### src/rtl/traffic_pkg.sv
// Shared encodings and defaults for the traffic enable generator.
// Also holds the prescaler terminal-count helper used by the top level.
package traffic_pkg;

   typedef enum logic [1:0] {
      ST_IDLE = 2'd0,
      ST_RUN  = 2'd1,
      ST_HOLD = 2'd2
   } state_e;

   localparam int TICK_DIV_DEF = 4;
   localparam int DEB_LEN_DEF  = 3;

   // Bit positions of the raw switch/button vector fed to the debouncers
   localparam int NUM_SW   = 4;
   localparam int SW_RUN   = 0;
   localparam int SW_HOLD  = 1;
   localparam int SW_PED_L = 2;
   localparam int SW_PED_R = 3;

   // Terminal count for the prescaler; a pending request halves the period (floor 1)
   function automatic logic [7:0] term_count(input int tick_div, input logic short_i);
      int div;
      if (short_i) div = (tick_div / 2 > 1) ? tick_div / 2 : 1;
      else         div = tick_div;
      return 8'(div - 1);
   endfunction

endpackage

### src/rtl/sw_debounce.sv
// Two-flop synchroniser followed by a stability counter for one raw switch.
// deb_o is the value the debounced flop takes at the next edge.
module sw_debounce
   import traffic_pkg::*;
#(
   parameter int DEB_LEN = DEB_LEN_DEF
) (
   input  logic clk_i,
   input  logic reset_i,
   input  logic raw_i,
   output logic deb_o
);

   localparam logic [3:0] CNT_LAST = 4'(DEB_LEN - 1);

   logic       sync1_q, sync2_q;
   logic       deb_q, deb_d;
   logic [3:0] cnt_q, cnt_d;

   // Any sample matching the accepted value restarts the stability count
   always_comb begin
      deb_d = deb_q;
      cnt_d = '0;
      if (sync2_q != deb_q) begin
         if (cnt_q == CNT_LAST) deb_d = sync2_q;
         else                   cnt_d = cnt_q + 4'd1;
      end
   end

   always_ff @(posedge clk_i) begin
      if (reset_i) begin
         sync1_q <= 1'b0;
         sync2_q <= 1'b0;
         deb_q   <= 1'b0;
         cnt_q   <= '0;
      end else begin
         sync1_q <= raw_i;
         sync2_q <= sync1_q;
         deb_q   <= deb_d;
         cnt_q   <= cnt_d;
      end
   end

   // Exposing the next value lets consumers update on the same edge as deb_q
   assign deb_o = deb_d;

endmodule

### src/rtl/traffic_enable_gen.sv
// Run/hold sequencer producing periodic ENABLE pulses for a light controller,
// with latched pedestrian requests that shorten the pulse period.
module traffic_enable_gen
   import traffic_pkg::*;
#(
   parameter int TICK_DIV = TICK_DIV_DEF,
   parameter int DEB_LEN  = DEB_LEN_DEF
) (
   input  logic       clk_i,
   input  logic       reset_i,
   input  logic       run_sw_i,
   input  logic       hold_sw_i,
   input  logic       ped_btn_l_i,
   input  logic       ped_btn_r_i,
   input  logic       ped_ack_l_i,
   input  logic       ped_ack_r_i,
   output logic       enable_o,
   output logic       ped_req_l_o,
   output logic       ped_req_r_o,
   output logic [1:0] state_o
);

   localparam logic [7:0] TC_FULL  = term_count(TICK_DIV, 1'b0);
   localparam logic [7:0] TC_SHORT = term_count(TICK_DIV, 1'b1);

   logic [NUM_SW-1:0] sw_raw, sw_deb;
   logic              run_deb, hold_deb;
   logic [1:0]        btn_deb, btn_prev_q, btn_rise;
   logic [1:0]        ped_ack, req_q, req_d;
   state_e            state_q, state_d;
   logic [7:0]        presc_q, presc_d, tc;
   logic              fire;

   assign sw_raw = {ped_btn_r_i, ped_btn_l_i, hold_sw_i, run_sw_i};

   for (genvar g = 0; g < NUM_SW; g++) begin : g_sw
      sw_debounce #(.DEB_LEN(DEB_LEN)) u_deb (
         .clk_i   (clk_i),
         .reset_i (reset_i),
         .raw_i   (sw_raw[g]),
         .deb_o   (sw_deb[g])
      );
   end

   assign run_deb  = sw_deb[SW_RUN];
   assign hold_deb = sw_deb[SW_HOLD];
   assign btn_deb  = {sw_deb[SW_PED_R], sw_deb[SW_PED_L]};
   assign btn_rise = btn_deb & ~btn_prev_q;
   assign ped_ack  = {ped_ack_r_i, ped_ack_l_i};

   // A fresh press outranks a same-cycle acknowledge
   assign req_d = btn_rise | (req_q & ~ped_ack);

   always_comb begin
      state_d = state_q;
      case (state_q)
         ST_IDLE: if (run_deb) state_d = ST_RUN;
         ST_RUN: begin
            if (!run_deb)     state_d = ST_IDLE;
            else if (hold_deb) state_d = ST_HOLD;
         end
         ST_HOLD: begin
            if (!run_deb)      state_d = ST_IDLE;
            else if (!hold_deb) state_d = ST_RUN;
         end
         default: state_d = ST_IDLE;
      endcase
   end

   assign tc   = (req_q != 2'b00) ? TC_SHORT : TC_FULL;
   assign fire = !reset_i && (state_q == ST_RUN) && (state_d == ST_RUN) && (presc_q >= tc);

   // Prescaler only counts while staying in RUN; entering RUN from HOLD resumes the frozen value
   always_comb begin
      presc_d = presc_q;
      case (state_d)
         ST_IDLE: presc_d = '0;
         ST_RUN: begin
            if (state_q == ST_RUN) presc_d = fire ? 8'd0 : presc_q + 8'd1;
         end
         default: presc_d = presc_q;
      endcase
   end

   always_ff @(posedge clk_i) begin
      if (reset_i) begin
         state_q    <= ST_IDLE;
         presc_q    <= '0;
         req_q      <= '0;
         btn_prev_q <= '0;
      end else begin
         state_q    <= state_d;
         presc_q    <= presc_d;
         req_q      <= req_d;
         btn_prev_q <= btn_deb;
      end
   end

   assign enable_o    = fire;
   assign ped_req_l_o = req_q[0];
   assign ped_req_r_o = req_q[1];
   assign state_o     = state_q;

endmodule

### config.mk
export PLATFORM = asap7
export DESIGN_NAME = traffic_enable_gen
export DESIGN_NICKNAME = d
export VERILOG_FILES = /design/src/rtl/traffic_pkg.sv /design/src/rtl/sw_debounce.sv /design/src/rtl/traffic_enable_gen.sv
export SDC_FILE = /design/constraint.sdc
export NUM_CORES = 1
export LEC_CHECK = 0
export BUFFER_PORTS_ARGS = -buffer_cell BUFx2_ASAP7_75t_R
export CORE_AREA = 1 1 12.3 6.9
export CORNER = BC
export DETAILED_ROUTE_END_ITERATION = 7
export DIE_AREA = 0 0 13.3 7.9
export GPL_ROUTABILITY_DRIVEN = 0
export GPL_TIMING_DRIVEN = 1
export PLACE_DENSITY = 0.68
export SLEW_MARGIN = 20
export SYNTH_ARGS = -nofsm -noshare
export SYNTH_HDL_FRONTEND = slang
export SYNTH_SLANG_ARGS = --single-unit
### constraint.sdc
# times in ps, capacitances in fF
create_clock -name clk_i -period 180 [get_ports clk_i]
set_input_delay 27 -clock clk_i [delete_from_list [all_inputs] [get_ports clk_i]]
set_output_delay 27 -clock clk_i [all_outputs]
set_load 10 [all_outputs]
Word level (Yosys, flattened, before mapping)

Cells that the tools add are included.

Register bits after elaboration: 42
Bits in latches: 0
Bits in writable memories: 0
Memory bits (read-only): 0
Output and inout bits: 5
Memories kept: 0

Add/subtract/negate cells: 5
$mul: 0
Div/mod/pow operators: 0
Order comparisons: 1
Equality and inequality tests: 12
Shifts and indexed selects: 0
Mux-type cells: 18
Bitwise logic cells: 9
Reductions and logical operators: 13

Operator list:

| kind                                                            | count |
|---|---|
| 4-bit by 1-bit adder with 4-bit output, second input constant   | 4 |
| 4-bit by 2-bit == test with 1-bit output, second input constant | 4 |
| 8-bit two-way mux                                               | 2 |
| 8-bit one-hot mux with 2 select lines                           | 1 |
| 2-bit two-way mux                                               | 6 |
| 3-bit OR reduction                                              | 4 |
| 8-bit by 1-bit adder with 8-bit output, second input constant   | 1 |
| 8-bit by 2-bit >= comparator with 1-bit output                  | 1 |
| 1-bit two-way mux                                               | 8 |
| 2-bit one-hot mux with 3 select lines                           | 1 |
| 2-bit AND                                                       | 2 |
| 2-bit by 1-bit == test with 1-bit output, second input constant | 2 |
| 2-bit logical NOT                                               | 2 |
| 1-bit inequality test                                           | 4 |
| 1-bit inverter                                                  | 4 |
| 2-bit inverter                                                  | 2 |
| 2-bit nonzero test                                              | 2 |
| 1-bit logical AND                                               | 3 |
| 2-bit == test, second input constant                            | 1 |
| 2-bit inequality test, second input constant                    | 1 |
| 2-bit bitwise OR                                                | 1 |
| 2-bit AND reduction                                             | 1 |
| 1-bit logical NOT                                               | 1 |

Logic depth before layout (Yosys ltp)

Gate-level depths: netlist (run 1).

Depth in word-level cells: 12
Gate-level depth with buffers: 6
Gate-level depth less buffers: 6

Cells and area by module

A second synthesis (run 1) with hierarchy kept.

Cell total of the unflattened synthesis: 181
Area total of the unflattened synthesis: 25.807 µm²

By module, submodules not included:

| module             | instances | cells an instance | area an instance (µm²) |
|---|---|---|---|
| sw_debounce        | 4         | 28                | 4.184 |
| traffic_enable_gen | 1         | 69                | 9.069 |

Worst setup path after synthesis (run 1)

No wires, ideal clock.

Path kind: register to register
Start point: reg state_q[0] (netlist: state_o[0])
End point: reg presc_q[7]
Library setup time: 14.9 ps
Data arrival time: 190.0 ps
Required time: 165.1 ps
Slack: -25.0 ps
Cell stages (with the launch flop): 6
Buffers on the path: 0
Period minus slack after synthesis: 205.0 ps
Path through: DFFHQNx1 > INVx1 > OA31x2 > OAI21x1 > OR3x1 > AND5x1

Cells in the longest elaborated chain, start to end: 9
Elaborated cells on any way between the ends: 20

RTL lines:

| element                                     | line                                               | source |
|---|---|---|
| start, declared                             | traffic_enable_gen.sv:30                           | `state_e state_q, state_d;` |
| start signal, assigned                      | traffic_enable_gen.sv:92                           | `state_q <= state_d;` |
| 2-bit two-way mux, on equally long branches | traffic_enable_gen.sv:64, traffic_enable_gen.sv:60 |  |
| 2-bit two-way mux, on equally long branches | traffic_enable_gen.sv:63, traffic_enable_gen.sv:59 |  |
| 2-bit one-hot mux with 3 select lines       | traffic_enable_gen.sv:56                           | `case (state_q)` |
| 2-bit by 1-bit == test with 1-bit output    | traffic_enable_gen.sv:71, traffic_enable_gen.sv:76 |  |
| 1-bit logical AND (2 in series)             | traffic_enable_gen.sv:71                           | `assign fire = !reset_i && (state_q == ST_RUN) && (state_d == ST_RUN) && (presc_q >= tc);` |
| 8-bit two-way mux (2 in series)             | traffic_enable_gen.sv:79                           | `if (state_q == ST_RUN) presc_d = fire ? 8'd0 : presc_q + 8'd1;` |
| 8-bit one-hot mux with 2 select lines       | traffic_enable_gen.sv:76                           | `case (state_d)` |
| end signal, assigned                        | traffic_enable_gen.sv:93                           | `presc_q <= presc_d;` |
| end, declared                               | traffic_enable_gen.sv:31                           | `logic [7:0] presc_q, presc_d, tc;` |

Parallel ways exist; a longest one is shown, timed or not. The select of a mux whose other input is x is not followed.
A chain may end at the register's enable or synchronous reset.

Worst setup path in the final report (run 1)

Start point: reg g_sw[1].u_deb.cnt_q[3]
End point: out enable_o

Cells in the longest elaborated chain, start to end: 9
Elaborated cells on any way between the ends: 11

RTL lines:

| element                                     | line                                               | source |
|---|---|---|
| start, declared                             | sw_debounce.sv:18                                  | `logic [3:0] cnt_q, cnt_d;` |
| start signal, assigned                      | sw_debounce.sv:40                                  | `cnt_q <= cnt_d;` |
| 4-bit by 2-bit == test with 1-bit output *  | sw_debounce.sv:25                                  | `if (cnt_q == CNT_LAST) deb_d = sync2_q;` |
| 1-bit two-way mux *                         | sw_debounce.sv:25                                  |  |
| 1-bit two-way mux *                         | sw_debounce.sv:24                                  | `if (sync2_q != deb_q) begin` |
| 2-bit two-way mux, on equally long branches | traffic_enable_gen.sv:64, traffic_enable_gen.sv:60 |  |
| 2-bit two-way mux, on equally long branches | traffic_enable_gen.sv:63, traffic_enable_gen.sv:59 |  |
| 2-bit one-hot mux with 3 select lines *     | traffic_enable_gen.sv:56                           |  |
| 2-bit by 1-bit == test with 1-bit output *  | traffic_enable_gen.sv:71                           |  |
| 1-bit logical AND * (2 in series)           | traffic_enable_gen.sv:71                           |  |
| end, declared                               | traffic_enable_gen.sv:17                           | `output logic enable_o,` |

Mark *: on every way between the ends. The rest lies on a longest branch, timed or not.

==> results of run 1 <==
## cells in the mapped netlist, drive strengths merged, types with 2 or more instances
cell     n  area share (%)
AND2    24             8.5
AND3    11             3.9
AND5     4             1.9
AO21     4             1.4
AO32     2            0.94
BUF      2            0.65
DFFHQN  40              47
INV     30             5.3
NAND2    5             1.8
NOR2     7             2.5
OA21     2            0.82
OA211    5             2.4
OA31     2             1.8
OAI21    5             2.4
OR2      2            0.71
OR3      7             2.5
OR4      5             2.1
XNOR2    5             3.2
XOR2    10             6.5
## cell type report
| type | count | area [um^2] | area share, % |
|---|---|---|---|
| repair buffers | 51 | 4.301 | 13.58 |
| well taps | 42 | 1.225 | 3.866 |
| flip-flops and latches | 40 | 11.69 | 36.91 |
| clock inverters | 2 | 0.1750 | 0.5522 |
| inverters | 30 | 1.341 | 4.234 |
| clock buffers | 6 | 0.6269 | 1.979 |
| multi-input cells | 107 | 12.32 | 38.89 |
## metrics by stage
step	cell area (um^2)	util [%]	total power [mW]	cells
global route	31.68	49.75	0.5935	278
detailed placement	29.60	46.47	0.3792	259
global placement	29.60	46.47	0.3791	259
finish	31.68	49.75	0.5768	278
CTS	31.59	49.61	0.5824	277
floorplan	25.15	-	0.3711	179
## sequential cells by signal (all words and copies together) (netlist names)
| register | flops |
|---|---|
| req_q | 2 |
| g_sw.u_deb.deb_q | 3 |
| g_sw.u_deb.sync1_q | 4 |
| presc_q | 8 |
| btn_prev_q | 1 |
| g_sw.u_deb.sync2_q | 4 |
| g_sw.u_deb.cnt_q | 16 |
| state_o | 2 |
## worst paths after layout
kind | startpoint | slack [ps] | end
setup / recovery | g_sw[1].u_deb.cnt_q[3]$_SDFF_PP0_ | -49 | enable_o
hold / removal | ped_ack_l_i | 4 | req_q[0]$_SDFF_PP0_
hold reg to reg | g_sw[2].u_deb.sync1_q$_SDFF_PP0_ | 33 | g_sw[2].u_deb.sync2_q$_SDFF_PP0_
setup reg to reg | g_sw[1].u_deb.cnt_q[0]$_SDFF_PP0_ | -12 | presc_q[3]$_SDFFE_PP0P_
## logic make-up (layout without fill, tap and decap cells)
logic type / after synthesis / after routing / share of synthesized area [%]
AOI/OAI and AO/OA: 23 / 23 / 11.35
xor gates and xnor gates: 15 / 15 / 9.700
adders and majority gates: 1 / 1 / 0.5291
buffers and inverters: 32 / 89 / 5.996
DFF: 40 / 40 / 47.03
and+or+nand+nor: 68 / 68 / 25.40
## critical path: stages (launching register included)
cell      delay, ps
DFFHQNx1         45
NAND2x1          17
OA31x2           22
OR2x2            16
MAJx2            20
AND3x4           21
BUFx6f           16
## per-layer routing
layer | up-vias | track usage [%]
M6 | 0 | 0
M7 | - | 0
M1 | 697 | -
M4 | 14 | 2.969
M3 | 71 | 8.478
M5 | 0 | 1.698
M2 | 812 | 14.16
## power by group
| part | switching, mW | internal, mW |
|---|---|---|
| clock network | 0.120 | 0.0876 |
| registers | 0.00320 | 0.338 |
| logic | 0.0120 | 0.0159 |
## what timing repair did
item	4_1_cts	5_1_grt
resized for setup	8	0
pin swaps	17	7
setup buffers	7	2
setup endpoints to repair	9	9
endpoints found under the hold margin	4	0
hold buffers	4	0
==> flow_summary_export.csv, run 1 <==
group,metric,value,unit
outcome,status,"finished with violations",
outcome,violations,"negative setup slack",
critical_path,worstPathRequired,153,ps
floorplanning,die_w,13.30,um
cts,htreeDepth,2,
cts,cts_tree,"done",
hold_path,min_path_cells,3,
logic_synthesis,synth-seq-cells,40,
floorplanning,rows,21,
power,p_per_area,18200,nW/um^2
routing,topRoutingLayerUsed,"M5",
critical_path,crit_arrival,202,ps
logic_synthesis,syn_area_per_cell,0.1386,um^2
critical_path,crit_path_end_kind,"primary output",
cts,clk_transition_reported_paths,18,ps
placed_design,port_buffers,12,
floorplanning,dieArea,105.1,um^2
cts,clock_latency,42,ps
critical_path,path_max_fanout,3,
cts,clockRootBuffer,"BUFx4",
routing,drc,0,
sta,holdWs,3.546,ps
logic_synthesis,synth-seq-area-share,47.03,%
routing,via_count,1594,
floorplanning,die_height,7.900,um
floorplanning,io_pins,13,
sta,final.setup.worst_slack,-48.55,ps
sta,hold_viol,0,
cts,cts_buffers,5,
sta,slew_headroom,85.36,%
placed_design,dp_slack,-15.15,ps
floorplanning,start_util,38.94,%
finish,layout_common_cells,"DFFHQNx1, BUFx3, INVx1",
sta,max_clock_freq,4375,MHz
logic_synthesis,synth_top_flop_cell,"DFFHQNx1",
routing,drtIter0Drc,34,
finish,fillerInstances,315,
critical_path,critical_path_class,"flip-flop to primary output",
routing,wl_m4,34,um
finish,layout-drive-gt1-share,50.42,%
sta,rsz0062_at_grt,"yes",
critical_path,worst_r2r_path_depth,7,
sta,period_minus_slack,228.6,ps
global_routing,grt.total_usage,5.528,%
global_routing,grt_pass1_vias,1533,
routing,first_pass_iters,4,
routing,via_per_inst,5.734,
hold_path,worstHoldPathType,"input port to flip-flop",
routing,wl,412,um
sta,period_share,127.0,%
logic_synthesis,ys_types,28,
logic_synthesis,syn_inst,179,
finish,layout_commonest_cell,"DFFHQNx1",
finish,fin_nets,243,
job,max_cap_viol_count,0,
cts,cts.sinks,40,
floorplanning,fp.coreArea,63.69,um^2
routing,wl_m3,149,um
power,vdd_drop_max,9679,uV
global_routing,grt_max_degree,15,
placed_design,place_hpwl,309.5,um
global_routing,grt_pass1_wl,704,um
logic_synthesis,yosysWarnings,1,
finish,area_growth_syn_to_layout,27.75,%
critical_path,worstSetupStartpointType,"flip-flop",
routing,m2_length,217,um
routing,wire_per_inst,1.482,um
sta,setup-violations-final,9,
sta,fin_setup_tns,-115.1,ps
sta,fin_worst_skew,2.056,ps
logic_synthesis,ys_async_sr_fraction,0,%
logic_synthesis,syn_nets,187,
cts,clk_path_buf_depth,2,
logic_synthesis,syn-cell-area,24.80,um^2
finish,diodes,0,
sta,slew_violations,0,
power,p_leak,23.02,nW
routing,drtAntennaViolNets,0,
global_routing,grt-ovfl-total,0,
sta,worst_pin_slew,46.86,ps
Power figures use the tool's default switching activity.
==> run 2, diff against run 1 <==
--- a/config.mk
+++ b/config.mk
@@ -13,6 +13,7 @@
 export GPL_ROUTABILITY_DRIVEN = 0
 export GPL_TIMING_DRIVEN = 1
 export PLACE_DENSITY = 0.68
+export REMOVE_ABC_BUFFERS = 1
 export SLEW_MARGIN = 20
 export SYNTH_ARGS = -nofsm -noshare
 export SYNTH_HDL_FRONTEND = slang
==> flow_summary_export.csv, run 2 (synthesis gave the netlist of run 1 again) <==
group,metric,value,unit
cts,clockRootBuffer,"BUFx4",
power,vdd_drop_max,13960,uV
critical_path,worstSetupStartpointType,"flip-flop",
critical_path,crit_chain,"NAND2x1 -> OA31x2 -> OR2x2 -> MAJx2 -> AND3x1 -> BUFx6f",
cts,clk_transition_reported_paths,19,ps
global_routing,grt_pass1_wl,633,um
power,p_total,0.6447,mW
finish,area_growth_syn_to_layout,27.22,%
routing,first_pass_iters,2,
cts,clk_path_buf_depth,2,
sta,hold_viol,0,
job,max_cap_viol_count,0,
floorplanning,dieArea,105.1,um^2
sta,slew_headroom,87.02,%
routing,wl,380,um
finish,layout_commonest_cell,"DFFHQNx1",
finish,layout-drive-gt1-share,47.86,%
routing,wire_per_inst,1.377,um
cts,clock_latency,43,ps
placed_design,dp_slack,-15.01,ps
placed_design,place_inst,257,
sta,final.setup.worst_slack,-47.18,ps
finish,layout_common_cells,"DFFHQNx1, BUFx3, INVx1",
finish,fillerInstances,318,
floorplanning,rows,21,
sta,rsz0062_at_grt,"yes",
power,p_leak,22.81,nW
sta,max_clock_freq,4402,MHz
critical_path,crit_arrival,200,ps
global_routing,grt.total_usage,4.854,%
cts,cts_buffers,5,
finish,fin_nets,241,
finish,largest-register,"g_sw.u_deb.cnt_q",
outcome,violations,"negative setup slack",
sta,worst_pin_slew,41.54,ps
finish,largest_reg_flops,16,
floorplanning,die_height,7.900,um
critical_path,slowest_stage,"DFFHQNx1",
sta,fin_worst_skew,2.336,ps
cts,cts_tree,"done",
floorplanning,fp.coreArea,63.69,um^2
critical_path,slowest_delay,44,ps
sta,slew_violations,0,
sta,period_minus_slack,227.2,ps
floorplanning,die_w,13.30,um
floorplanning,start_util,38.94,%
placed_design,place_hpwl,283.4,um
routing,drtAntennaViolNets,0,
routing,drtIter0Drc,32,
global_routing,grt_pass1_vias,1466,
floorplanning,io_pins,13,
critical_path,crit_path_end_kind,"primary output",
finish,largest_registers,"g_sw.u_deb.cnt_q x16, presc_q x8",
routing,via_count,1594,
finish,diodes,0,
finish,stdcell_count,276,
hold_path,worstHoldPathType,"input port to flip-flop",
sta,fin_setup_tns,-114.5,ps
sta,setup-violations-final,9,
routing,via_per_inst,5.775,
cts,cts.sinks,40,
placed_design,port_buffers,12,
global_routing,grt-ovfl-total,0,
sta,period_share,126.2,%
global_routing,grt_max_degree,15,
outcome,status,"finished with violations",
power,p_per_area,20430,nW/um^2
critical_path,worstPathRequired,153,ps
critical_path,critical_path_class,"flip-flop to primary output",
cts,htreeDepth,2,
critical_path,path_max_fanout,3,
routing,drc,0,
sta,holdWs,3.399,ps
-- run 2: final cells by class --
class                           count  area, um^2  share of cell area (%)
Timing Repair Buffer               49       4.126                   13.08
Inverter                           30       1.327                   4.205
Clock buffer                        6      0.9477                   3.004
Multi-Input combinational cell    107       12.07                   38.26
Sequential cell                    40       11.66                   36.97
Clock inverter                      2      0.1895                  0.6007
Tap cell                           42       1.225                   3.882
-- run 2: power breakdown --
group | internal, mW | total (mW) | switching [mW]
clock | 0.149 | 0.276 | 0.128
combinational | 0.0162 | 0.0281 | 0.0119
sequential | 0.337 | 0.340 | 0.00303
-- run 2: per-layer routing --
layer  up-vias  share of wire, %  routed length (um)  track usage (%)
M7           -                 0                   0                0
M6           0                 0                   0                0
M5           0               2.4                   9            1.486
M4          12               6.6                  25            2.781
M3          39                39                 148            7.974
M2         850                52                 197            11.71
M1         693                 -                   -                -
-- run 2: critical path, delay by kind of cell, from the launching register on --
family / cells / cell delay [ps]
AOI/OAI and AO/OA: 1 / 23
adders and majority gates: 1 / 19
buffers and inverters: 1 / 17
DFF: 1 / 44
and+or+nand+nor: 3 / 53
-- run 2: path summary, 6_finish.rpt --
check	slack [ps]	cells after the start	from	end
worst min register to register	32	1	g_sw[2].u_deb.sync1_q$_SDFF_PP0_	g_sw[2].u_deb.sync2_q$_SDFF_PP0_
worst max register to register	-12	7	g_sw[0].u_deb.cnt_q[2]$_SDFF_PP0_	presc_q[4]$_SDFFE_PP0P_
worst min-delay path	3	3	ped_ack_l_i	req_q[0]$_SDFF_PP0_
worst max-delay path	-47	6	g_sw[1].u_deb.cnt_q[0]$_SDFF_PP0_	enable_o
-- run 2: timing repair --
item                                    CTS  global route
endpoints found under the hold margin     4             0
pin swaps                                13             8
gates resized for setup                   6             3
endpoints found under the setup margin    9             9
setup buffers                             7             1
hold buffers                              4             0
-- run 2: metrics by stage --
stage          utilization, %  cell area [um^2]
5_1_grt                 49.54             31.55
4_1_cts                 49.08             31.26
3_3_place_gp            45.56             29.01
6_report                49.54             31.55
3_5_place_dp            45.56             29.01
2_1_floorplan               -             24.64
==> run 3, diff against run 2 <==
--- a/config.mk
+++ b/config.mk
@@ -5,14 +5,14 @@
 export SDC_FILE = /design/constraint.sdc
 export NUM_CORES = 1
 export LEC_CHECK = 0
-export BUFFER_PORTS_ARGS = -buffer_cell BUFx2_ASAP7_75t_R
+export BUFFER_PORTS_ARGS = -buffer_cell BUFx4_ASAP7_75t_R
 export CORE_AREA = 1 1 12.3 6.9
 export CORNER = BC
 export DETAILED_ROUTE_END_ITERATION = 7
 export DIE_AREA = 0 0 13.3 7.9
 export GPL_ROUTABILITY_DRIVEN = 0
 export GPL_TIMING_DRIVEN = 1
-export PLACE_DENSITY = 0.68
+export PLACE_DENSITY = 0.66
 export REMOVE_ABC_BUFFERS = 1
 export SLEW_MARGIN = 20
 export SYNTH_ARGS = -nofsm -noshare
==> flow_summary_export.csv, run 3 (synthesis gave the netlist of run 1 again) <==
group,metric,value,unit
outcome,status,"finished with violations",
outcome,violations,"negative setup slack",
finish,layout-drive-gt1-share,48.72,%
power,p_leak,23.49,nW
sta,max_clock_freq,4420,MHz
floorplanning,start_util,38.94,%
hold_path,worstHoldPathType,"input port to flip-flop",
critical_path,crit_chain,"AO22x2 -> AND5x2 -> BUFx3 -> NOR3x2 -> AND3x1 -> BUFx6f",
sta,holdWs,9.377,ps
routing,wl,403,um
power,p_total,0.6616,mW
sta,hold_viol,0,
cts,clk_path_buf_depth,2,
critical_path,crit_family,"simple AND/OR/NAND/NOR gates",
sta,period_share,125.7,%
sta,slew_headroom,84.09,%
sta,final.setup.worst_slack,-46.24,ps
critical_path,worstPathRequired,153,ps
sta,rsz0062_at_grt,"yes",
cts,htreeDepth,2,
finish,layout_common_cells,"DFFHQNx1, BUFx3, INVx1",
sta,period_minus_slack,226.2,ps
finish,fin_util,50.39,%
critical_path,crit_buf_inv,2,
cts,clock_latency,42,ps
floorplanning,io_pins,13,
critical_path,path_max_fanout,3,
floorplanning,die_w,13.30,um
critical_path,crit_arrival,199,ps
cts,clockRootBuffer,"BUFx4",
critical_path,ff2ff_setup_slack,-24,ps
finish,design_area,32.09,um^2
routing,drtIter0Drc,19,
global_routing,grt_max_degree,15,
finish,layout_commonest_cell,"DFFHQNx1",
global_routing,grt_pass1_wl,666,um
sta,fin_worst_skew,2.058,ps
hold_path,min_path_cells,3,
finish,largest-register,"g_sw.u_deb.cnt_q",
critical_path,worstSetupStartpointType,"flip-flop",
sta,slew_violations,0,
global_routing,grt-ovfl-total,0,
critical_path,crit_path_end_kind,"primary output",
critical_path,critical_path_class,"flip-flop to primary output",
sta,worst_pin_slew,50.90,ps
cts,clk_transition_reported_paths,18,ps
routing,first_pass_iters,3,
placed_design,place_hpwl,300.9,um
finish,fin_nets,242,
critical_path,slowest_delay,44,ps
finish,area_growth_syn_to_layout,29.39,%
floorplanning,fp.coreArea,63.69,um^2
global_routing,grt_pass1_vias,1540,
power,vdd_drop_max,16190,uV
finish,largest_reg_flops,16,
cts,cts.sinks,40,
routing,drtAntennaViolNets,0,
placed_design,dpl_cell_area,29.54,um^2
routing,via_per_inst,5.830,
critical_path,slowest_stage,"DFFHQNx1",
floorplanning,dieArea,105.1,um^2
routing,wire_per_inst,1.460,um
hold_path,hp-start,"ped_ack_r_i",
power,p_per_area,20620,nW/um^2
global_routing,grt.total_usage,5.101,%
sta,fin_setup_tns,-182.0,ps
routing,drc,0,
sta,setup-violations-final,9,
routing,via_count,1609,
hold_path,min_delay_worst_endpoint,"req_q[1]$_SDFF_PP0_",
critical_path,r2r-start,"presc_q[0]$_SDFFE_PP0P_",
job,max_cap_viol_count,0,
finish,diodes,0,
cts,cts_buffers,5,
finish,largest_registers,"g_sw.u_deb.cnt_q x16, presc_q x8",
critical_path,timing.rr.end,"presc_q[5]$_SDFFE_PP0P_",
placed_design,port_buffers,12,
floorplanning,die_height,7.900,um
floorplanning,rows,21,
critical_path,worst_r2r_path_depth,8,
cts,cts_tree,"done",
run 3: cell types whose count changed in the layout (fill, tap and decap cells not counted), sizes merged:
cell	delta
INV	-2
BUF	+2
run 3: metrics by stage:
step	setup slack (ps)	std cells
2_1_floorplan	-24.73	177
3_3_place_gp	-14.91	259
3_5_place_dp	-14.13	259
4_1_cts	-49.92	275
5_1_grt	-52.88	276
6_report	-46.24	276
run 3: worst reg2reg max path, stage by stage (launching register included):
cell	delay [ps]
DFFHQNx1	43
OR2x2	22
AND5x2	23
BUFx3	13
OR4x1	28
NAND3x1	14
AOI211x1	21
BUFx3	23
AND2x2	15
run 3: metal layers:
metal,wire [um],global-route usage [%],vias up
M1,-,-,693
M2,202,12.36,847
M3,164,8.572,56
M4,29,2.894,13
M5,7,1.273,0
M6,0,0,0
M7,0,0,-
run 3: cell type report:
cell class                 count  area [um^2]
tap                           42        1.225
inverter                      30        1.327
timing repair buffer          50        4.534
clock buffer                   7        1.181
sequential                    40        11.66
fill                         314        31.59
multi-input combinational    107        12.16
run 3: what timing repair did:
action                     CTS  global route
hold buffers                 4             0
setup buffers                5             2
hold endpoints to repair     4             0
pin swaps                   14            11
setup endpoints to repair    9             9
resized for setup            5             4
run 3: worst max-delay path by stage:
stage | start | endpoint | slack [ps] | cells after the start
6_report | presc_q[0]$_SDFFE_PP0P_ | enable_o | -46 | 6
4_1_cts | presc_q[5]$_SDFFE_PP0P_ | enable_o | -50 | 6
2_1_floorplan | state_o[0]$_SDFF_PP0_ | presc_q[7]$_SDFFE_PP0P_ | -25 | 5
3_5_place_dp | presc_q[4]$_SDFFE_PP0P_ | presc_q[4]$_SDFFE_PP0P_ | -14 | 7
3_3_place_gp | presc_q[0]$_SDFFE_PP0P_ | presc_q[2]$_SDFFE_PP0P_ | -15 | 6
5_1_grt | g_sw[1].u_deb.cnt_q[3]$_SDFF_PP0_ | enable_o | -53 | 6
run 3: where the power goes:
part           leakage (nW)  switching [mW]  total, mW  internal, mW
Combinational          15.9          0.0119     0.0301        0.0182
Clock                  1.07           0.113      0.291         0.178
Sequential             6.57         0.00309      0.341         0.338
Total                  23.5           0.128      0.662         0.534
